The PDK used here is ASAP7 with modified .lib files: the timing, capacitance and power values were changed, while the .lef, .gds and wire RC files are unchanged. All results below are for the modified .lib, and differ from what the original PDK gives.

<file path="config.mk">
export PLATFORM = asap7
export DESIGN_NAME = multicycle_control_fsm_flat
export DESIGN_NICKNAME = d
export VERILOG_FILES = /design/src/rtl/multicycle_control_fsm_pkg.sv /design/src/rtl/multicycle_control_fsm_if.sv /design/src/rtl/multicycle_control_fsm_mem_wait_timer.sv /design/src/rtl/multicycle_control_fsm.sv /design/src/flat_wrapper.sv
export SDC_FILE = /design/constraint.sdc
export NUM_CORES = 1
export LEC_CHECK = 0
export BC_NLDM_LIB_FILES = /design/modified/asap7sc7p5t_AO_RVT_FF_nldm_211120.lib /design/modified/asap7sc7p5t_INVBUF_RVT_FF_nldm_220122.lib /design/modified/asap7sc7p5t_OA_RVT_FF_nldm_211120.lib /design/modified/asap7sc7p5t_SIMPLE_RVT_FF_nldm_211120.lib /design/modified/asap7sc7p5t_SEQ_RVT_FF_nldm_220123.lib
export BUFFER_PORTS_ARGS = -buffer_cell BUFx4_ASAP7_75t_R
export CELL_PAD_IN_SITES_DETAIL_PLACEMENT = 0
export CELL_PAD_IN_SITES_GLOBAL_PLACEMENT = 1
export CORE_AREA = 0.5 0.5 15.1 15.3
export CORNER = BC
export CTS_CLUSTER_SIZE = 14
export DETAILED_ROUTE_END_ITERATION = 12
export DIE_AREA = 0 0 15.6 15.8
export PLACE_DENSITY = 0.66
export SETUP_SLACK_MARGIN = 5.0
export SYNTH_ARGS = -nofsm -noshare
export SYNTH_HDL_FRONTEND = slang
export SYNTH_HIERARCHICAL = 1
export SYNTH_MINIMUM_KEEP_SIZE = 0
export SYNTH_SLANG_ARGS = --single-unit
</file>
<file path="constraint.sdc">
# times in ps, capacitances in fF
create_clock -name clk -period 255 [get_ports clk]
set_input_delay 12.75 -clock clk [delete_from_list [all_inputs] [get_ports clk]]
set_output_delay 12.75 -clock clk [all_outputs]
set_load 2 [all_outputs]
</file>
<file path="src/rtl/multicycle_control_fsm_pkg.sv">
// Shared encodings for the RV32I multi-cycle control path: sequencer states,
// decoder writeback-select values and the reset instruction.
package core_ctrl_pkg;

  typedef enum logic [2:0] {
    ST_START  = 3'd0,
    ST_FETCH  = 3'd1,
    ST_DECODE = 3'd2,
    ST_EXEC   = 3'd3,
    ST_MEM    = 3'd4,
    ST_WB     = 3'd5,
    ST_TRAP   = 3'd6
  } state_e;

  localparam logic [1:0]  INPUT_REG_MEM = 2'b10;
  localparam logic [31:0] NOP_INSTR     = 32'h0000_0013;

  // Loads and stores are the only instructions that visit the data memory.
  function automatic logic needs_mem(input logic mem_we, input logic [1:0] input_reg);
    return mem_we || (input_reg == INPUT_REG_MEM);
  endfunction

endpackage

</file>
<file path="src/rtl/multicycle_control_fsm_if.sv">
// Signal bundle between the sequencer and the memories, decoder, register
// file and PC register.
interface multicycle_control_fsm_if;
  // Handshake: a request (imem_req / dmem_req) stays high until the cycle in
  // which the matching ready is seen; the transfer completes on req && ready
  // in that same cycle. Ready while no request is pending is ignored.
  logic        imem_req;
  logic        imem_ready;
  logic [31:0] imem_rdata;
  logic [31:0] ir;
  logic        dec_we_reg;
  logic        dec_mem_we;
  logic [1:0]  dec_input_reg;
  logic        dmem_req;
  logic        dmem_we;
  logic        dmem_ready;
  logic        reg_we;
  logic        pc_we;
  logic [31:0] instret;
  logic        trap;
  logic [2:0]  state;

  modport master (
    input  imem_req, ir, dmem_req, dmem_we, reg_we, pc_we, instret, trap, state,
    output imem_ready, imem_rdata, dec_we_reg, dec_mem_we, dec_input_reg, dmem_ready
  );

  modport slave (
    output imem_req, ir, dmem_req, dmem_we, reg_we, pc_we, instret, trap, state,
    input  imem_ready, imem_rdata, dec_we_reg, dec_mem_we, dec_input_reg, dmem_ready
  );
endinterface

</file>
<file path="src/rtl/multicycle_control_fsm_mem_wait_timer.sv">
// Counts cycles a memory request has waited for ready and flags the cycle in
// which the wait limit is reached without ready.
module mem_wait_timer #(
  parameter int MEM_TIMEOUT = 16,
  parameter int CNT_W       = 8
) (
  input  logic clk,
  input  logic reset,
  input  logic clear,
  input  logic enable,
  input  logic ready,
  output logic timeout
);

  localparam logic [CNT_W-1:0] LIMIT = CNT_W'((MEM_TIMEOUT > 0) ? MEM_TIMEOUT - 1 : 0);

  logic [CNT_W-1:0] r_cnt;

  always_ff @(posedge clk) begin
    if (reset || clear) begin
      r_cnt <= '0;
    end else if (enable && !ready) begin
      r_cnt <= r_cnt + CNT_W'(1);
    end
  end

  // Ready in the limit cycle still completes the access.
  assign timeout = (MEM_TIMEOUT != 0) && enable && !ready && (r_cnt == LIMIT);

endmodule

</file>
<file path="src/rtl/multicycle_control_fsm.sv">
// Multi-cycle RV32I sequencer: fetches into IR, steps DECODE/EXEC/MEM/WB and
// gates decoder write enables so each side effect fires once per instruction.
module multicycle_control_fsm
  import core_ctrl_pkg::*;
#(
  parameter int          MEM_TIMEOUT = 16,
  parameter int          CNT_W       = 8,
  parameter logic [31:0] RESET_IR    = NOP_INSTR
) (
  input logic                     clk,
  input logic                     reset,
  multicycle_control_fsm_if.slave bus
);

  state_e      r_state;
  state_e      w_next;
  logic [31:0] r_ir;
  logic [31:0] r_instret;
  logic        w_wait_en;
  logic        w_wait_ready;
  logic        w_timeout;

  assign w_wait_en    = (r_state == ST_FETCH) || (r_state == ST_MEM);
  assign w_wait_ready = (r_state == ST_FETCH) ? bus.imem_ready : bus.dmem_ready;

  // Held clear outside FETCH/MEM, so every entry into either starts from zero.
  mem_wait_timer #(
    .MEM_TIMEOUT (MEM_TIMEOUT),
    .CNT_W       (CNT_W)
  ) u_wait (
    .clk     (clk),
    .reset   (reset),
    .clear   (!w_wait_en),
    .enable  (w_wait_en),
    .ready   (w_wait_ready),
    .timeout (w_timeout)
  );

  always_ff @(posedge clk) begin
    if (reset) begin
      r_state   <= ST_START;
      r_ir      <= RESET_IR;
      r_instret <= '0;
    end else begin
      r_state <= w_next;
      if (r_state == ST_FETCH && bus.imem_ready) begin
        r_ir <= bus.imem_rdata;
      end
      if (r_state == ST_WB) begin
        r_instret <= r_instret + 32'd1;
      end
    end
  end

  always_comb begin
    w_next       = r_state;
    bus.imem_req = 1'b0;
    bus.dmem_req = 1'b0;
    bus.dmem_we  = 1'b0;
    bus.reg_we   = 1'b0;
    bus.pc_we    = 1'b0;
    bus.trap     = 1'b0;
    case (r_state)
      ST_START:  w_next = ST_FETCH;
      ST_FETCH: begin
        bus.imem_req = 1'b1;
        if (bus.imem_ready)  w_next = ST_DECODE;
        else if (w_timeout)  w_next = ST_TRAP;
      end
      ST_DECODE: w_next = ST_EXEC;
      ST_EXEC:   w_next = needs_mem(bus.dec_mem_we, bus.dec_input_reg) ? ST_MEM : ST_WB;
      ST_MEM: begin
        bus.dmem_req = 1'b1;
        bus.dmem_we  = bus.dec_mem_we;
        if (bus.dmem_ready)  w_next = ST_WB;
        else if (w_timeout)  w_next = ST_TRAP;
      end
      ST_WB: begin
        bus.reg_we = bus.dec_we_reg;
        bus.pc_we  = 1'b1;
        w_next     = ST_FETCH;
      end
      ST_TRAP: begin
        bus.trap = 1'b1;
        w_next   = ST_TRAP;
      end
      default:   w_next = ST_START;
    endcase
  end

  assign bus.ir      = r_ir;
  assign bus.instret = r_instret;
  assign bus.state   = r_state;

endmodule

</file>
<file path="src/flat_wrapper.sv">
// flat-port wrapper written by rule: the top's interface ports become plain ports
module multicycle_control_fsm_flat import core_ctrl_pkg::*;
#(
  parameter int          MEM_TIMEOUT = 16,
  parameter int          CNT_W       = 8,
  parameter logic [31:0] RESET_IR    = NOP_INSTR
)
  (clk, reset, bus_imem_req, bus_ir, bus_dmem_req, bus_dmem_we, bus_reg_we, bus_pc_we, bus_instret, bus_trap, bus_state, bus_imem_ready, bus_imem_rdata, bus_dec_we_reg, bus_dec_mem_we, bus_dec_input_reg, bus_dmem_ready);
  multicycle_control_fsm_if bus_i ();
  input logic clk;
  input logic reset;
  output wire logic [$bits(bus_i.imem_req)-1:0] bus_imem_req;
  output wire logic [$bits(bus_i.ir)-1:0] bus_ir;
  output wire logic [$bits(bus_i.dmem_req)-1:0] bus_dmem_req;
  output wire logic [$bits(bus_i.dmem_we)-1:0] bus_dmem_we;
  output wire logic [$bits(bus_i.reg_we)-1:0] bus_reg_we;
  output wire logic [$bits(bus_i.pc_we)-1:0] bus_pc_we;
  output wire logic [$bits(bus_i.instret)-1:0] bus_instret;
  output wire logic [$bits(bus_i.trap)-1:0] bus_trap;
  output wire logic [$bits(bus_i.state)-1:0] bus_state;
  input wire logic [$bits(bus_i.imem_ready)-1:0] bus_imem_ready;
  input wire logic [$bits(bus_i.imem_rdata)-1:0] bus_imem_rdata;
  input wire logic [$bits(bus_i.dec_we_reg)-1:0] bus_dec_we_reg;
  input wire logic [$bits(bus_i.dec_mem_we)-1:0] bus_dec_mem_we;
  input wire logic [$bits(bus_i.dec_input_reg)-1:0] bus_dec_input_reg;
  input wire logic [$bits(bus_i.dmem_ready)-1:0] bus_dmem_ready;
  assign bus_imem_req = bus_i.imem_req;
  assign bus_ir = bus_i.ir;
  assign bus_dmem_req = bus_i.dmem_req;
  assign bus_dmem_we = bus_i.dmem_we;
  assign bus_reg_we = bus_i.reg_we;
  assign bus_pc_we = bus_i.pc_we;
  assign bus_instret = bus_i.instret;
  assign bus_trap = bus_i.trap;
  assign bus_state = bus_i.state;
  assign bus_i.imem_ready = bus_imem_ready;
  assign bus_i.imem_rdata = bus_imem_rdata;
  assign bus_i.dec_we_reg = bus_dec_we_reg;
  assign bus_i.dec_mem_we = bus_dec_mem_we;
  assign bus_i.dec_input_reg = bus_dec_input_reg;
  assign bus_i.dmem_ready = bus_dmem_ready;
  multicycle_control_fsm #(.MEM_TIMEOUT(MEM_TIMEOUT), .CNT_W(CNT_W), .RESET_IR(RESET_IR)) u_core (.clk(clk), .reset(reset), .bus(bus_i));
endmodule
</file>
<file path="asap7_excerpts/config.mk">
# From asap7/config.mk (excerpt)
# A value set with ?= is a default, which the design's own settings replace.
export DONT_USE_CELLS          = *x1p*_ASAP7* *xp*_ASAP7*
export DONT_USE_CELLS          += SDF* ICG*
export IO_PLACER_H             ?= M4
export IO_PLACER_V             ?= M5
export MIN_ROUTING_LAYER       ?= M2
export MIN_CLK_ROUTING_LAYER   ?= M4
export MAX_ROUTING_LAYER       ?= M7
</file>
<file path="asap7_excerpts/tech.lef">
# From asap7/lef/asap7_tech_1x_201209.lef (excerpt)
LAYER M1
  TYPE ROUTING ;
  DIRECTION VERTICAL ;
  PITCH 0.036 ;
  WIDTH 0.018 ;
END M1
LAYER M2
  TYPE ROUTING ;
  DIRECTION HORIZONTAL ;
  WIDTH 0.018 ;
  PITCH 0.045 0.036 ;
END M2
LAYER M3
  TYPE ROUTING ;
  DIRECTION VERTICAL ;
  PITCH 0.036 ;
  WIDTH 0.018 ;
END M3
LAYER M4
  TYPE ROUTING ;
  DIRECTION HORIZONTAL ;
  PITCH 0.048 ;
  WIDTH 0.024 ;
END M4
LAYER M5
  TYPE ROUTING ;
  DIRECTION VERTICAL ;
  PITCH 0.048 ;
  WIDTH 0.024 ;
END M5
LAYER M6
  TYPE ROUTING ;
  DIRECTION HORIZONTAL ;
  PITCH 0.064 ;
  WIDTH 0.032 ;
END M6
LAYER M7
  TYPE ROUTING ;
  DIRECTION VERTICAL ;
  PITCH 0.064 ;
  WIDTH 0.032 ;
  TYPE ROUTING ;
  DIRECTION VERTICAL ;
END M7
# From asap7/lef/asap7sc7p5t_28_R_1x_220121a.lef (excerpt)
SITE asap7sc7p5t
  CLASS CORE ;
  SIZE 0.054 BY 0.270 ;
END asap7sc7p5t
</file>
<file path="asap7_excerpts/setRC.tcl">
# From asap7/setRC.tcl (excerpt)
# kohm/um and fF/um, for estimates until the routed wires are extracted.
set_layer_rc -layer M2 -resistance 4.62311E-02 -capacitance 1.84542E-01
set_layer_rc -layer M3 -resistance 3.63251E-02 -capacitance 1.53955E-01
set_layer_rc -layer M4 -resistance 2.03083E-02 -capacitance 1.89434E-01
set_layer_rc -layer M5 -resistance 1.93005E-02 -capacitance 1.71593E-01
set_layer_rc -layer M6 -resistance 1.18619E-02 -capacitance 1.76146E-01
set_layer_rc -layer M7 -resistance 1.25311E-02 -capacitance 1.47030E-01
set_wire_rc -signal -resistance 3.23151E-02 -capacitance 1.73323E-01
set_wire_rc -clock -resistance 5.13971E-02 -capacitance 1.44549E-01
</file>
<file path="asap7_excerpts/modified/cells.lib">
/* modified .lib (not the original values) */
/* An excerpt, not the whole library; the values are the modified ones that the flow read. Cells:
   for some kinds of gate, the type with the most total area after synthesis of the first run. Some
   cells of the worst setup path after layout of the first run are included. Some of that path's
   arcs have their delay table, with only the index points near the path's slews and loads. Where
   several tables fit an arc's edges, the slowest sets its delay; tables that set no delay on this
   path are left out. The other tables are samples, cut to their first index points. Units and
   nominal conditions, the same in each file, are given once. Other cells, attributes and tables are
   omitted. */
/* /design/modified/asap7sc7p5t_AO_RVT_FF_nldm_211120.lib (modified) */
library (asap7sc7p5t_AO_RVT_FF_nldm_211120) {
  delay_model : table_lookup;
  capacitive_load_unit (1,ff);
  leakage_power_unit : "1pW";
  time_unit : "1ps";
  voltage_unit : "1V";
  nom_voltage : 0.77;
  lu_table_template (delay_template_7x7_x1) {
    variable_1 : input_net_transition;
    variable_2 : total_output_net_capacitance;
  }
  power_lut_template (power_template_7x7_x1) {
    variable_1 : input_transition_time;
    variable_2 : total_output_net_capacitance;
  }
  cell (AO21x1_ASAP7_75t_R) {
    area : 0.08748;
    leakage_power () {
      value : 84.4756;
    }
    pin (Y) {
      direction : output;
      function : "(A1 * A2) + (B)";
      timing () {
        related_pin : "A2";
        timing_sense : positive_unate;
        timing_type : combinational;
        cell_fall (delay_template_7x7_x1) {
          index_1 ("5, 10");
          index_2 ("0.72, 1.44, 2.88");
          values ( \
            "13.2501, 15.3773, 19.076", \
            "14.5969, 16.716, 20.4029" \
          );
        }
      }
      internal_power () {
        related_pin : "B";
        when : "(!A1 * !A2)";
        rise_power (power_template_7x7_x1) {
          index_1 ("5, 10, 20");
          index_2 ("0.72, 1.44, 2.88");
          values ( \
            "0.170651, 0.17868, 0.185642", \
            "0.162457, 0.169063, 0.17627", \
            "0.15766, 0.163648, 0.171258" \
          );
        }
      }
    }
    pin (A1) {
      direction : input;
      capacitance : 0.483606;
    }
    pin (A2) {
      direction : input;
      capacitance : 0.494655;
    }
    pin (B) {
      direction : input;
      capacitance : 0.494881;
    }
  }
}
/* /design/modified/asap7sc7p5t_INVBUF_RVT_FF_nldm_220122.lib (modified) */
library (asap7sc7p5t_INVBUF_RVT_FF_nldm_211120) {
  lu_table_template (delay_template_7x7_x1) {
    variable_1 : input_net_transition;
    variable_2 : total_output_net_capacitance;
  }
  cell (BUFx2_ASAP7_75t_R) {
    area : 0.0729;
    leakage_power () {
      value : 122.64;
    }
    pin (Y) {
      direction : output;
      function : "A";
      timing () {
        related_pin : "A";
        timing_sense : positive_unate;
        timing_type : combinational;
        cell_rise (delay_template_7x7_x1) {
          index_1 ("5, 10, 20");
          index_2 ("1.44, 2.88, 5.76");
          values ( \
            "12.448, 14.6914, 18.6695", \
            "13.9437, 16.1814, 20.1619", \
            "16.5945, 18.8182, 22.7886" \
          );
        }
      }
    }
    pin (A) {
      direction : input;
      capacitance : 0.450093;
    }
  }
  cell (INVx1_ASAP7_75t_R) {
    area : 0.04374;
    leakage_power () {
      value : 60.0138;
    }
    pin (Y) {
      direction : output;
      function : "!A";
      timing () {
        related_pin : "A";
        timing_sense : negative_unate;
        timing_type : combinational;
        cell_rise (delay_template_7x7_x1) {
          index_1 ("10, 20");
          index_2 ("0.72, 1.44");
          values ( \
            "4.89367, 6.49158", \
            "6.42789, 8.5504" \
          );
        }
      }
    }
    pin (A) {
      direction : input;
      capacitance : 0.581159;
    }
  }
}
/* /design/modified/asap7sc7p5t_OA_RVT_FF_nldm_211120.lib (modified) */
library (asap7sc7p5t_OA_RVT_FF_nldm_211120) {
  lu_table_template (delay_template_7x7_x1) {
    variable_1 : input_net_transition;
    variable_2 : total_output_net_capacitance;
  }
  power_lut_template (power_template_7x7_x1) {
    variable_1 : input_transition_time;
    variable_2 : total_output_net_capacitance;
  }
  cell (OA211x2_ASAP7_75t_R) {
    area : 0.11664;
    leakage_power () {
      value : 148.325;
    }
    pin (Y) {
      direction : output;
      function : "(A1 * B * C) + (A2 * B * C)";
      internal_power () {
        related_pin : "C";
        when : "(!A1 * A2 * B)";
        rise_power (power_template_7x7_x1) {
          index_1 ("5, 10, 20");
          index_2 ("1.44, 2.88");
          values ( \
            "0.217684, 0.223375", \
            "0.215665, 0.221163", \
            "0.21316, 0.217805" \
          );
        }
      }
    }
    pin (A1) {
      direction : input;
      capacitance : 0.503284;
    }
    pin (A2) {
      direction : input;
      capacitance : 0.53049;
    }
    pin (B) {
      direction : input;
      capacitance : 0.406426;
    }
    pin (C) {
      direction : input;
      capacitance : 0.415953;
    }
  }
  cell (OAI21x1_ASAP7_75t_R) {
    area : 0.11664;
    pin (Y) {
      direction : output;
      function : "(!A1 * !A2) + (!B)";
      timing () {
        related_pin : "B";
        timing_sense : negative_unate;
        timing_type : combinational;
        when : "(!A1 * A2)";
        cell_fall (delay_template_7x7_x1) {
          index_1 ("10, 20, 40");
          index_2 ("2.88, 5.76");
          values ( \
            "8.97732, 13.2596", \
            "11.1204, 15.4667", \
            "14.1307, 19.578" \
          );
        }
      }
    }
    pin (A1) {
      direction : input;
      capacitance : 1.15247;
    }
    pin (A2) {
      direction : input;
      capacitance : 1.0034;
    }
    pin (B) {
      direction : input;
      capacitance : 1.28237;
    }
  }
}
/* /design/modified/asap7sc7p5t_SIMPLE_RVT_FF_nldm_211120.lib (modified) */
library (asap7sc7p5t_SIMPLE_RVT_FF_nldm_250407) {
  lu_table_template (delay_template_7x7) {
    variable_1 : input_net_transition;
    variable_2 : total_output_net_capacitance;
  }
  cell (AND3x1_ASAP7_75t_R) {
    area : 0.08748;
    cell_leakage_power : 90.92;
    leakage_power () {
      value : 90.92;
    }
    pin (Y) {
      direction : output;
      function : "(A * B * C)";
    }
    pin (A) {
      direction : input;
      capacitance : 0.594523;
    }
    pin (B) {
      direction : input;
      capacitance : 0.557327;
    }
    pin (C) {
      direction : input;
      capacitance : 0.587329;
    }
  }
  cell (AND5x1_ASAP7_75t_R) {
    area : 0.11664;
    pin (Y) {
      direction : output;
      function : "(A * B * C * D * E)";
      timing () {
        related_pin : "E";
        timing_sense : positive_unate;
        timing_type : combinational;
        cell_rise (delay_template_7x7) {
          index_1 ("10, 20");
          index_2 ("5.76, 11.52, 23.04");
          values ( \
            "39.5075, 53.8279, 81.2601", \
            "40.4184, 54.7381, 82.1749" \
          );
        }
      }
    }
    pin (A) {
      direction : input;
      capacitance : 0.514861;
    }
    pin (B) {
      direction : input;
      capacitance : 0.474145;
    }
    pin (C) {
      direction : input;
      capacitance : 0.47286;
    }
    pin (D) {
      direction : input;
      capacitance : 0.472567;
    }
    pin (E) {
      direction : input;
      capacitance : 0.509969;
    }
  }
  cell (NAND2x1_ASAP7_75t_R) {
    area : 0.08748;
    cell_leakage_power : 118.297;
    leakage_power () {
      value : 118.297;
    }
    pin (Y) {
      direction : output;
      function : "(!A) + (!B)";
      timing () {
        related_pin : "B";
        timing_sense : negative_unate;
        timing_type : combinational;
        cell_rise (delay_template_7x7) {
          index_1 ("10, 20");
          index_2 ("1.44, 2.88");
          values ( \
            "10.2139, 14.3069", \
            "13.2252, 17.7827" \
          );
        }
      }
    }
    pin (A) {
      direction : input;
      capacitance : 0.895553;
    }
    pin (B) {
      direction : input;
      capacitance : 0.896856;
    }
  }
  cell (NOR2x1_ASAP7_75t_R) {
    area : 0.08748;
    cell_leakage_power : 56.4237;
    leakage_power () {
      value : 56.4237;
    }
    pin (Y) {
      direction : output;
      function : "(!A * !B)";
      timing () {
        related_pin : "A";
        timing_sense : negative_unate;
        timing_type : combinational;
        cell_rise (delay_template_7x7) {
          index_1 ("5, 10");
          index_2 ("0.72, 1.44, 2.88");
          values ( \
            "4.39324, 5.61638, 8.0087", \
            "5.18236, 6.44454, 8.84883" \
          );
        }
      }
    }
    pin (A) {
      direction : input;
      capacitance : 1.04586;
    }
    pin (B) {
      direction : input;
      capacitance : 1.06002;
    }
  }
  cell (OR3x1_ASAP7_75t_R) {
    area : 0.08748;
    cell_leakage_power : 132.508;
    leakage_power () {
      value : 132.508;
    }
    pin (Y) {
      direction : output;
      function : "(A) + (B) + (C)";
      timing () {
        related_pin : "B";
        timing_sense : positive_unate;
        timing_type : combinational;
        cell_fall (delay_template_7x7) {
          index_1 ("5, 10");
          index_2 ("0.72, 1.44");
          values ( \
            "18.0639, 20.4745", \
            "19.0583, 21.4626" \
          );
        }
      }
    }
    pin (A) {
      direction : input;
      capacitance : 0.607936;
    }
    pin (B) {
      direction : input;
      capacitance : 0.570264;
    }
    pin (C) {
      direction : input;
      capacitance : 0.601029;
    }
  }
  cell (XNOR2x2_ASAP7_75t_R) {
    area : 0.16038;
    cell_leakage_power : 234.635;
    leakage_power () {
      value : 234.635;
    }
    pin (Y) {
      direction : output;
      function : "(A * B) + (!A * !B)";
      timing () {
        related_pin : "A";
        timing_sense : non_unate;
        timing_type : combinational;
        cell_rise (delay_template_7x7) {
          index_1 ("5, 10, 20");
          index_2 ("1.44, 2.88, 5.76");
          values ( \
            "18.0397, 20.0123, 23.5539", \
            "19.0449, 21.0222, 24.5603", \
            "20.8042, 22.779, 26.3262" \
          );
        }
      }
    }
    pin (A) {
      direction : input;
      capacitance : 1.04977;
    }
    pin (B) {
      direction : input;
      capacitance : 0.98391;
    }
  }
}
/* /design/modified/asap7sc7p5t_SEQ_RVT_FF_nldm_220123.lib (modified) */
library (asap7sc7p5t_SEQ_RVT_FF_nldm_220123) {
  lu_table_template (delay_template_7x7) {
    variable_1 : input_net_transition;
    variable_2 : total_output_net_capacitance;
  }
  power_lut_template (passive_power_template_7x1) {
    variable_1 : input_transition_time;
  }
  cell (DFFHQNx1_ASAP7_75t_R) {
    area : 0.2916;
    leakage_power () {
      value : 174.81;
    }
    pin (QN) {
      direction : output;
      function : "IQN";
      timing () {
        related_pin : "CLK";
        timing_sense : non_unate;
        timing_type : rising_edge;
        cell_rise (delay_template_7x7) {
          index_1 ("10, 20, 40, 80");
          index_2 ("5.76, 11.52");
          values ( \
            "30.3293, 39.433", \
            "31.7996, 40.8951", \
            "33.9137, 43.0091", \
            "36.6646, 45.7542" \
          );
        }
      }
    }
    pin (CLK) {
      direction : input;
      capacitance : 0.600311;
      internal_power () {
        when : "(!D * !QN)";
        fall_power (passive_power_template_7x1) {
          index_1 ("5, 10");
          values ( \
            "0.781034, 0.774729" \
          );
        }
      }
    }
    pin (D) {
      direction : input;
      capacitance : 0.714552;
    }
    ff (IQN,IQNN) {
      clocked_on : "CLK";
      next_state : "!D";
    }
  }
}
</file>
The following results are with the modified .lib, not the original.
; ---- Yosys cells after proc, flatten, opt, wreduce, memory -nomap -nowiden
; Cells that the tools add are included.
[totals]
wordCells = 36
register_bits = 75
inputBits = 40
[classes]
addsub = 2
n_mux = 12
n_reduce_logical = 10
n_eq_ne = 8
[op_table]
columns = cell, n
row1 = "32-bit by 1-bit adder with 32-bit output, second input constant", 1
row2 = 3-bit case mux with 6 select lines, 1
row3 = "3-bit equality test, second input constant", 3
row4 = 3-bit 2-to-1 mux, 3
row5 = "8-bit by 1-bit adder with 8-bit output, second input constant", 1
row6 = "8-bit by 4-bit equality test with 1-bit output, second input constant", 1
row7 = 1-bit 2-to-1 mux, 8
row8 = "3-bit by 2-bit equality test with 1-bit output, second input constant", 2
row9 = "3-bit by 1-bit equality test with 1-bit output, second input constant", 1
row10 = 1-bit logical AND, 3
row11 = 3-bit logical NOT, 1
row12 = 1-bit logical OR, 3
row13 = "2-bit equality test, second input constant", 1
row14 = 1-bit logical NOT, 2
row15 = 2-bit OR reduction, 1

; ---- Longest topological paths before layout
; Gate-level depths: netlist of the first run.
[logic_depth]
ltp_word = 8
depth_mapped = 15
depth_no_buf = 12

; ---- Hierarchy
; The synthesis of the first run kept the hierarchy.
[by_module_without_submodules]
columns = module, seq_area_each_um2, area_each_um2, cells_per_inst, n_inst
row1 = multicycle_control_fsm, 19.537, 46.481, 378, 1
row2 = mem_wait_timer, 2.333, 5.642, 42, 1

; ---- Least setup slack after synthesis of the first run
; OpenSTA, ideal clock, no wires.
[synth_timing]
path_kind = register -> register
startpoint = register u_core.r_state[0] (netlist: u_core/bus.state[0])
endpoint = register u_core.r_state[2] (netlist: u_core/bus.state[2])
required_time_ps = 246.4
setup_slack_ps = 9.4
setup_ps = 8.6
period_less_slack_ps = 245.6
path_stages_with_launch = 16
arrival_ps = 237.1
path_cell_list = DFFHQNx1 > BUFx2 > INVx1 > AND3x1 > BUFx2 > NAND2x1 > BUFx2 > OAI21x1 > INVx1 > AND4x1 > AND5x1 > INVx1 > OA21x2 > OR3x1 > OA21x2 > NOR2x1
[synth_between]
elab_chain_len = 8
elab_cells_between_ends = 17
cone_classes = eq/ne (6) / mux (5) / reduce/logical (6)
[synth_lines]
columns = element, line_no
row1 = from (decl), multicycle_control_fsm.sv:15  ; state_e r_state;
row2 = from (signal assigned), multicycle_control_fsm.sv:45  ; r_state <= w_next;
row3 = 3-bit by 1-bit equality test with 1-bit output *, multicycle_control_fsm.sv:24  ; assign w_wait_ready = (r_state == ST_FETCH) ? bus.imem_ready : bus.dmem_ready;
row4 = 1-bit 2-to-1 mux *, multicycle_control_fsm.sv:24
row5 = via u_core.w_wait_ready, multicycle_control_fsm.sv:20  ; logic w_wait_ready;
row6 = 1-bit logical NOT *, multicycle_control_fsm_mem_wait_timer.sv:28  ; assign timeout = (MEM_TIMEOUT != 0) && enable && !ready && (r_cnt == LIMIT);
row7 = 1-bit logical AND * (2 in series), multicycle_control_fsm_mem_wait_timer.sv:28
row8 = via u_core.w_timeout, multicycle_control_fsm.sv:21  ; logic w_timeout;
row9 = 3-bit 2-to-1 mux *, -
row10 = "3-bit 2-to-1 mux, on equally long branches", -
row11 = 3-bit case mux with 6 select lines *, multicycle_control_fsm.sv:63  ; case (r_state)
; Mark *: on every way through the listed nets, which the timed path passes. The rest lies on a longest branch.
; A chain may end at the register's enable or synchronous reset.

; ---- Worst setup path after layout of the first run
[layout_timing]
startpoint = register u_core.r_state[0] (netlist: u_core/bus.state[0])
endpoint = register u_core.r_state[1] (netlist: u_core/bus.state[1])
; Same word-level chain as after synthesis.

; ---- Use of the excerpt's cells after synthesis of the first run
[synth_cells_by_type]
columns = cell_type, n, total_area_um2
row1 = DFFHQNx1, 75, 21.870
row2 = OA211x2, 32, 3.732
row3 = AO21x1, 40, 3.499
row4 = INVx1, 75, 3.280
row5 = OR3x1, 32, 2.799
row6 = XNOR2x2, 12, 1.925
row7 = AND3x1, 21, 1.837
row8 = BUFx2, 25, 1.822
row9 = OAI21x1, 15, 1.750
row10 = NOR2x1, 9, 0.787
row11 = NAND2x1, 7, 0.612
row12 = AND5x1, 1, 0.117
row13 = other types (17), 76, 8.092
row14 = all cells, 420, 52.124

; ---- Slew, load and delay along the final worst setup path of the first run
; Loads are pin plus wire capacitance. Wire resistance can move a delay away from a plain table lookup.
[layout_path_start]
path_kind = register -> register
launch_clock_arrival_ps = 46.5
[layout_arcs]
columns = cell_type, pins, edge_in_out, input_wire_delay_ps, input_transition_ps, fanout, output_load_fF, arc_delay_ps, out_arrival_ps
row1 = DFFHQNx1, CLK->QN, rise->rise, 0.0, 21.5, 11, 8.14, 35.4, 82.0
row2 = INVx1, A->Y, rise->fall, 0.4, 32.7, 4, 2.70, 12.1, 94.4
row3 = AND3x1, B->Y, fall->fall, 0.2, 15.6, 4, 3.71, 19.2, 113.8
row4 = NAND2x1, B->Y, fall->rise, 0.2, 19.4, 2, 1.88, 14.4, 128.3
row5 = OAI21x1, B->Y, rise->fall, 0.1, 24.2, 6, 4.25, 13.7, 142.2
row6 = INVx1, A->Y, fall->rise, 0.1, 19.4, 1, 0.61, 6.0, 148.4
row7 = AND4x1, B->Y, rise->rise, 0.0, 6.9, 2, 1.22, 20.4, 168.8
row8 = AND5x1, E->Y, rise->rise, 0.1, 11.9, 2, 1.91, 30.0, 198.9
row9 = INVx1, A->Y, rise->fall, 0.2, 16.9, 2, 1.42, 6.9, 206.0
row10 = OR3x1, B->Y, fall->fall, 0.2, 8.5, 1, 0.66, 18.5, 224.7
row11 = AO21x1, A2->Y, fall->fall, 0.1, 7.9, 1, 0.83, 14.3, 239.1
row12 = AOI221x1, B1->Y, fall->rise, 0.1, 7.9, 1, 1.04, 11.2, 250.4
[layout_path_end]
arrival_ps = 250.5
required_time_ps = 296.4
setup_slack_ps = 45.9

The following results are with the modified .lib, not the original.
==> metrics, run 1 <==
outcome=completed; post-synth top area share=42.0%; largest net degree at the start of global routing=36; Final setup viols=0; min Tclk post-route=about 210 ps; max-cap violations=0; placed cells=614; Initial Utilization=roughly 25%; Die X=15.6 um; Clk Latency, worst-skew pair=47 ps; crit path capture type=register; dominant cells by area after synthesis=DFFHQNx1, OA211x2, AO21x1; DP Worst Slack=47.0 ps; die height=15.8 um; final hold violation count=0; measured slew at the worst slew-check pin=109 ps; PostCTS Resize Cnt=0; cell row count=54; Total Wirelength=~1200 um; Crit path top cell by count=INVx1; Synth cell types=29; Avg Cell Area, Syn=0.124 sq um; HPWL Detailed=875 um; drt pass-1 iters=4; RD Place Congestion=0.505; Worst VDD drop=2.59 mV; via count=4277; die area=246 sq um; P per Cell Area=between 10000 and 15000 mW/mm^2; max-slew violations=0; Clock Skew=3.28 ps; Area Growth Syn to Fin=36.8%; slowest stage delay, CP=35 ps; Max clock buf depth=2; grt total ovfl=0; Design Area, Final=71.3 sq um; Crit Path Class=reg -> reg; sequential area share after synthesis=42.0%; WL/cell=1.76 um; antenna viol nets, final=0; post-synthesis cell area=52.1 sq um; via density per instance=6.18; PnR worst setup slack=45.9 ps; # clock sinks=between 70 and 80; layout cell share with drive strength beyond 1=46.7%; vias in the first global route=4113; DRC viols=0; biggest area consumer among synthesized cells=DFFHQNx1; setup bufs post-CTS=0; CP max stage cell=DFFHQNx1; Pleak=62.2 nW; relative slew slack=65.8%; nets=~620; First DRT Iteration DRCs=68; final setup TNS=0 ps; Post-Layout Cell Count=692; hold crit path type=in -> reg; dpl cell area=64.7 sq um; CTS tree=done; RSZ-0062 raised after global routing=false; post-synthesis register bit count=75; CTS Hold Bufs=59; Antenna diodes=0; CTS root buffer=BUFx4; fin crit share=approximately four fifths; worst-path maximum fanout=11; Worst-path clk slew=22 ps; global-route wire length before repair=1940 um; startpoint types=register; Fmax=roughly 4800 MHz; IO Port Bufs=112; cell breakdown of the critical path=INVx1 -> AND3x1 -> NAND2x1 -> OAI21x1 -> INVx1 -> AND4x1 -> AND5x1 -> INVx1 -> OR3x1 -> AO21x1 -> AOI221x1; final hold slack=roughly 3.6 ps; I/O pin cnt=113; YS warnings=34; net count after synthesis=460; CP arrival=250 ps; Syn Inst Count=420; cts bufs inserted=9; total track usage=6.15%; Worst EP required=between 200 and 300 ps; core area=about 210 sq um; depth of the CTS H-tree=3
-- registers in the layout (all words and copies together) (netlist names) --
register,cells
u_core/u_wait/r_cnt,8
u_core/bus.ir,32
u_core/bus.state,3
u_core/bus.instret,32
-- synth_stat cells (all sizes together) --
library cell	n
AND2	17
AND3	23
AND4	2
AND5	1
AO21	40
AO31	1
AOI21	4
AOI221	1
BUF	29
DFFHQN	75
INV	76
NAND2	7
NOR2	9
NOR3	1
OA21	2
OA211	32
OAI21	15
OR2	11
OR3	32
OR4	18
OR5	9
XNOR2	13
XOR2	2
-- through the flow --
step / total power, mW / util (%)
after global routing: 0.997 / 33.7
final: 0.968 / 33.7
after CTS: 0.974 / 33.6
after global placement: 0.672 / 30.5
after detailed placement: 0.673 / 30.5
after floorplan: 0.620 / -
-- critical path: cells and delay by family (launching register included) --
family	cells	cell delay, ps
buf+inv	3	25
simple gates	5	102
compound gates	3	39
flops	1	35
-- layout by cell type (no fill, tap or decap), drive strengths merged --
cell type	n
AND2	17
AND3	23
AND4	2
AND5	1
AO21	40
AO31	1
AOI21	4
AOI221	1
BUF	186
CKINVDC	2
DFFHQN	75
INV	81
NAND2	7
NOR2	9
NOR3	1
OA21	2
OA211	32
OAI21	15
OR2	11
OR3	32
OR4	18
OR5	9
XNOR2	13
XOR2	2
-- path summary, 6_finish.rpt --
check	startpoint	to	slack [ps]	cells after the start
worst max-delay path	u_core/bus.state[0]$_SDFF_PP0_	u_core/bus.state[1]$_SDFF_PP0_	46	11
worst min-delay path	bus_imem_rdata[1]	u_core/bus.ir[1]$_SDFFE_PP1P_	4	3
worst max register to register	u_core/bus.state[0]$_SDFF_PP0_	u_core/bus.state[1]$_SDFF_PP0_	46	11
worst min register to register	u_core/bus.instret[31]$_SDFFE_PP0P_	u_core/bus.instret[31]$_SDFFE_PP0P_	29	3
-- per-layer routing --
layer	track usage (%)	part of all wire [%]	wire, um
M2	14.3	43	530
M4	1.99	6.5	79
M5	2.31	4.2	51
M7	0	0	0
M6	0	0	0
M3	11.5	46	557
-- kinds of logic (layout without fill, tap and decap cells) --
logic type	count (synthesis)	in the layout	synth area share (%)
simple gates	130	130	23.2
buf+inv	105	269	10.8
compound gates	95	95	19.4
flops	75	75	42.0
xor+xnor	15	15	4.64
-- report_power, final --
part	total, mW	internal, mW	switching (mW)
registers	0.505	0.498	0.00738
clock network	0.296	0.0985	0.198
logic	0.167	0.0997	0.0675
total	0.968	0.696	0.273
-- area by class of cell --
| cell class | instances | area, sq um |
|---|---|---|
| inverters | 76 | 3.34 |
| clock inverters | 7 | 1.17 |
| repair buffers | 177 | 16.2 |
| fillers | 995 | 141 |
| well taps | 108 | 3.15 |
| multi-input cells | 240 | 24.6 |
| flip-flops and latches | 75 | 21.9 |
| clock buffers | 9 | 0.919 |
Power figures use the tool's default switching activity.
==> run 2, diff against run 1 <==
- clock period: 255 -> 215 ps (I/O delays scaled with it)
The following results are with the modified .lib, not the original.
==> metrics, run 2 (synthesized netlist as in run 1, its figures left out) <==
max-cap violations=0 (unchanged); CTS tree=done; Clock Skew=2.71 ps (-0.572 ps); WL M2=536 um (+1.1%); commonest non-fill, non-tap cell in the layout=BUFx4; startpoint types=register; min Tclk post-route=195 ps (-14.4 ps); CP arrival=232 ps (-18 ps); Pleak=63.0 nW (+1.3%); WL/cell=1.79 um (+1.4%); Worst EP required=253 ps (-44 ps); First DRT Iteration DRCs=82 (+21%); Initial Utilization=24.6% (unchanged); P per Cell Area=15700 mW/mm^2 (+15%); relative slew slack=73.7% (+7.9 points); max-slew violations=0 (unchanged); IO Port Bufs=112 (unchanged); fin crit share=90.5% (+8.5 points); Top Family by Delay on Critical Path=simple AND/OR/NAND/NOR gates; antenna viol nets, final=0 (unchanged); RD Place Congestion=0.525 (+4.0%); Die X=15.6 um (unchanged); depth of the CTS H-tree=3 (unchanged); final setup TNS=0 ps (unchanged); CP max stage cell=DFFHQNx1; drt pass-1 iters=3 (-1); cell breakdown of the critical path=AND3x1 -> NAND2x2 -> OAI21x1 -> INVx1 -> AND4x1 -> AND5x1 -> INVx1 -> OR3x1 -> AO21x1 -> AOI221x1; die area=246 sq um (unchanged); Antenna diodes=0 (unchanged); HPWL Detailed=884 um (+1.0%); Final Power=1.12 mW (+16%); global-route wire length before repair=1980 um (+2.0%); Worst VDD drop=2.91 mV (+12%); # clock sinks=75 (unchanged); cell row count=54 (unchanged); hold crit path type=in -> reg; Clk Latency, worst-skew pair=45 ps (about the same); grt total ovfl=0 (unchanged); vias in the first global route=4188 (+1.8%); Fmax=5140 MHz (+7.4%); measured slew at the worst slew-check pin=84.0 ps (-25.3 ps); Worst-path clk slew=19 ps (-2 ps); largest net degree at the start of global routing=52 (+44%); worst-path maximum fanout=9 (-2); Crit Path Class=reg -> reg; I/O pin cnt=113 (unchanged); die height=15.8 um (unchanged); final hold violation count=0 (unchanged); most frequent cells in the layout=BUFx4, INVx1, DFFHQNx1; CTS root buffer=BUFx4; outcome=completed; RSZ-0062 raised after global routing=false; PostCTS Resize Cnt=0 (unchanged); Area Growth Syn to Fin=36.9%; setup bufs post-CTS=0 (unchanged); M4 wire length=78 um (-1.3%); via density per instance=6.20 (+0.25%); nets=626 (+1.1%); core area=212 sq um (unchanged); total track usage=6.29% (+0.13 points); layout cell share with drive strength beyond 1=47.5% (+0.80 points); crit path buf inv count=2 (-1); routed wl M3=570 um (+2.3%); Final setup viols=0 (unchanged); Max clock buf depth=2 (unchanged); via count=4331 (+1.3%); Crit path top cell by count=INVx1; Total Wirelength=1250 um (+2.5%); cts bufs inserted=9 (unchanged); slowest stage delay, CP=33 ps (-3 ps); crit path capture type=register; DRC viols=0 (unchanged); reg2reg setup slack=20 ps (-26 ps)
run 2: layout make-up:
type,instances,area [sq um]
clock inverters,7,0.510
repair buffers,184,16.9
flip-flops and latches,75,21.9
multi-input cells,240,24.7
fillers,1009,140
clock buffers,9,0.919
inverters,76,3.38
well taps,108,3.15
run 2: per-stage QoR:
step	hold slack, ps	instance area (sq um)	std cells	util [%]	setup WS, ps
CTS	0.0795	71.3	698	33.7	21.8
global route	0.919	71.4	699	33.7	14.8
floorplan	20.2	52.5	420	-	5.25
global placement	28.5	65.3	619	30.8	25.3
finish	2.87	71.4	699	33.7	20.3
detailed placement	29.2	65.3	619	30.8	22.8
run 2: final timing paths:
| kind | to | start | cells past startpoint |
|---|---|---|---|
| setup / recovery | u_core/bus.state[1]$_SDFF_PP0_ | u_core/bus.state[2]$_SDFF_PP0_ | 10 |
| hold / removal | u_core/bus.ir[0]$_SDFFE_PP1P_ | reset | 3 |
| setup reg to reg | u_core/bus.state[1]$_SDFF_PP0_ | u_core/bus.state[2]$_SDFF_PP0_ | 10 |
| hold reg to reg | u_core/bus.instret[31]$_SDFFE_PP0P_ | u_core/bus.instret[31]$_SDFFE_PP0P_ | 3 |
run 2: worst min-delay path, cell delays in order:
cell and delay (ps):
BUFx2 10, BUFx4 20, AO21x1 14
run 2: per-layer routing:
| metal | GRT usage, % | up-vias | share of wire, % |
|---|---|---|---|
| M1 | - | 1745 | - |
| M4 | 1.97 | 83 | 6.2 |
| M2 | 14.3 | 2277 | 43 |
| M6 | 0 | 0 | 0 |
| M5 | 2.64 | 0 | 5.1 |
| M3 | 11.9 | 226 | 46 |
| M7 | 0 | - | 0 |
run 2: repair_timing:
action                     in CTS  in global routing
hold endpoints to repair       38                  1
setup endpoints to repair       0                  0
hold buffers                   63                  1
run 2: power breakdown:
group | internal, mW | total (mW) | switching (mW)
registers | 0.591 | 0.598 | 0.00741
clock network | 0.105 | 0.317 | 0.212
logic | 0.121 | 0.204 | 0.0832
==> run 3, diff against run 2 <==
- PLACE_DENSITY: 0.66 -> 0.68
- clock period: 215 -> 170 ps (I/O delays scaled with it)
The following results are with the modified .lib, not the original.
==> metrics, run 3 (synthesized netlist as in run 1, its figures left out) <==
outcome=completed; First DRT Iteration DRCs=72 (-12%); CTS root buffer=BUFx4; largest net degree at the start of global routing=35 (-33%); depth of the CTS H-tree=3 (unchanged); final hold violation count=0 (unchanged); Antenna diodes=0 (unchanged); startpoint types=register; RR Startpoint=u_core/bus.state[0]$_SDFF_PP0_; Clock Skew=3.00 ps (+0.291 ps); register share of total power=53.6% (+0.2 points); RSZ-0062 raised after global routing=true; max-slew violations=0 (unchanged); WL/cell=1.77 um (-1.2%); IO Port Bufs=112 (unchanged); Pleak=71.0 nW (+13%); vias in the first global route=4423 (+5.6%); Fmax=5910 MHz (+15%); combinational share of power=19.5% (+1.3 points); total track usage=6.53% (+0.24 points); fin crit share=99.6% (+9.1 points); P per Cell Area=18800 mW/mm^2 (+20%); drt pass-1 iters=3 (unchanged); Design Area, Final=75.2 sq um (+5.3%); via count=4576 (+5.7%); layout cell share with drive strength beyond 1=51.8% (+4.3 points); PnR worst setup slack=0.654 ps (-19.7 ps); measured slew at the worst slew-check pin=63.9 ps (-20.1 ps); antenna viol nets, final=0 (unchanged); Clk pwr share=27.0% (-1.3 points); Area Growth Syn to Fin=44.2%; Worst VDD drop=3.24 mV (+12%); hold crit path type=in -> reg; switching share of power=26.4% (-0.70 points); DP Worst Slack=-9.90 ps (-32.7 ps); Clk Latency, worst-skew pair=45 ps (about the same); Critical Path Start=u_core/bus.state[0]$_SDFF_PP0_; Post-Layout Cell Count=739 (+5.7%); relative slew slack=80.0% (+6.3 points); commonest non-fill, non-tap cell in the layout=BUFx4; HPWL Detailed=914 um (+3.4%); cts bufs inserted=9 (unchanged); # clock sinks=75 (unchanged); Crit Path Class=reg -> reg; crit path capture type=register; Max clock buf depth=2 (unchanged); Total Wirelength=1310 um (+4.5%); Psw=0.372 mW (+23%); final hold slack=2.65 ps (-0.211 ps); min Tclk post-route=169 ps (-25.3 ps); max-cap violations=0 (unchanged); dpl cell area=67.8 sq um (+3.9%); DRC viols=0 (unchanged); I/O pin cnt=113 (unchanged); cell row count=54 (unchanged); Power Internal=1.04 mW (+27%); grt total ovfl=0 (unchanged); Final setup viols=0 (unchanged); placed cells=649 (+4.8%); Worst-path clk slew=19 ps (about the same); Worst EP required=210 ps (-43 ps); RD Place Congestion=0.510 (-2.8%); CTS tree=done; core area=212 sq um (unchanged); nets=666 (+6.4%); most frequent cells in the layout=BUFx4, INVx1, DFFHQNx1; worst-path maximum fanout=5 (-4); global-route wire length before repair=2070 um (+4.4%); die area=246 sq um (unchanged); Final Power=1.41 mW (+26%); Initial Utilization=24.6% (unchanged); Die X=15.6 um (unchanged); die height=15.8 um (unchanged); via density per instance=6.19 (about the same); CP arrival=209 ps (-23 ps); hold path startpoint=bus_dmem_ready
-- run 3: cell count changes in the layout (fill, tap and decap cells not counted), moves of 3 or more --
cell,previous run,this run
OR3x1,32,29
OR3x2,0,4
BUFx3,7,45
INVx2,3,6
INVx4,5,1
-- run 3: worst paths after layout --
kind / endpoint / slack [ps] / cells past startpoint
setup reg to reg: u_core/bus.state[1]$_SDFF_PP0_ / 0.7 / 11
hold / removal: u_core/bus.state[1]$_SDFF_PP0_ / 3 / 4
setup / recovery: u_core/bus.state[1]$_SDFF_PP0_ / 0.7 / 11
hold reg to reg: u_core/bus.instret[31]$_SDFFE_PP0P_ / 29 / 3
-- run 3: final cells by class --
class / instances / area [sq um]
Inverter: 76 / 3.40
Clock buffer: 9 / 0.919
Clock inverter: 7 / 0.394
Timing Repair Buffer: 223 / 20.3
Multi-Input combinational cell: 241 / 25.1
Fill cell: 998 / 137
Sequential cell: 75 / 21.9
Tap cell: 108 / 3.15
-- run 3: per-stage QoR --
stage / util (%) / setup TNS (ps)
floorplan: - / -154
global placement: 32.0 / -13.9
detailed placement: 32.0 / -20.8
CTS: 35.0 / 0
global route: 35.5 / -6.73
finish: 35.5 / 0
-- run 3: worst max-delay path, cell delays in order (launching register included) --
cell and delay, ps:
DFFHQNx1 27, INVx4 4, AND3x4 18, NAND2x2 9, OAI21x1 7, INVx1 4, AND4x1 21, AND5x2 24
INVx2 5, OR3x1 18, AO21x1 15, AOI221x1 10
-- run 3: metal layers --
layer | GRT usage [%] | up-vias | routed length [um]
M1 | - | 1827 | -
M2 | 14.2 | 2427 | 526
M3 | 13.0 | 241 | 621
M4 | 2.23 | 81 | 97
M5 | 2.42 | 0 | 60
M6 | 0 | 0 | 0
M7 | 0 | - | 0
-- run 3: timing repair --
item / in CTS / in global routing
endpoints found under the setup margin: 7 / 10
hold buffers: 63 / 1
pin swaps: 5 / 13
gates cloned: 0 / 1
gates resized for setup: 6 / 5
hold endpoints to repair: 37 / 1
setup buffers: 2 / 8
-- run 3: power groups by stage --
stage / logic [mW] / clock network, mW / registers (mW)
floorplan: 0.155 / 0 / 0.781
global placement: 0.239 / 0 / 0.783
detailed placement: 0.241 / 0 / 0.783
CTS: 0.271 / 0.383 / 0.756
global route: 0.287 / 0.406 / 0.756
finish: 0.275 / 0.380 / 0.756
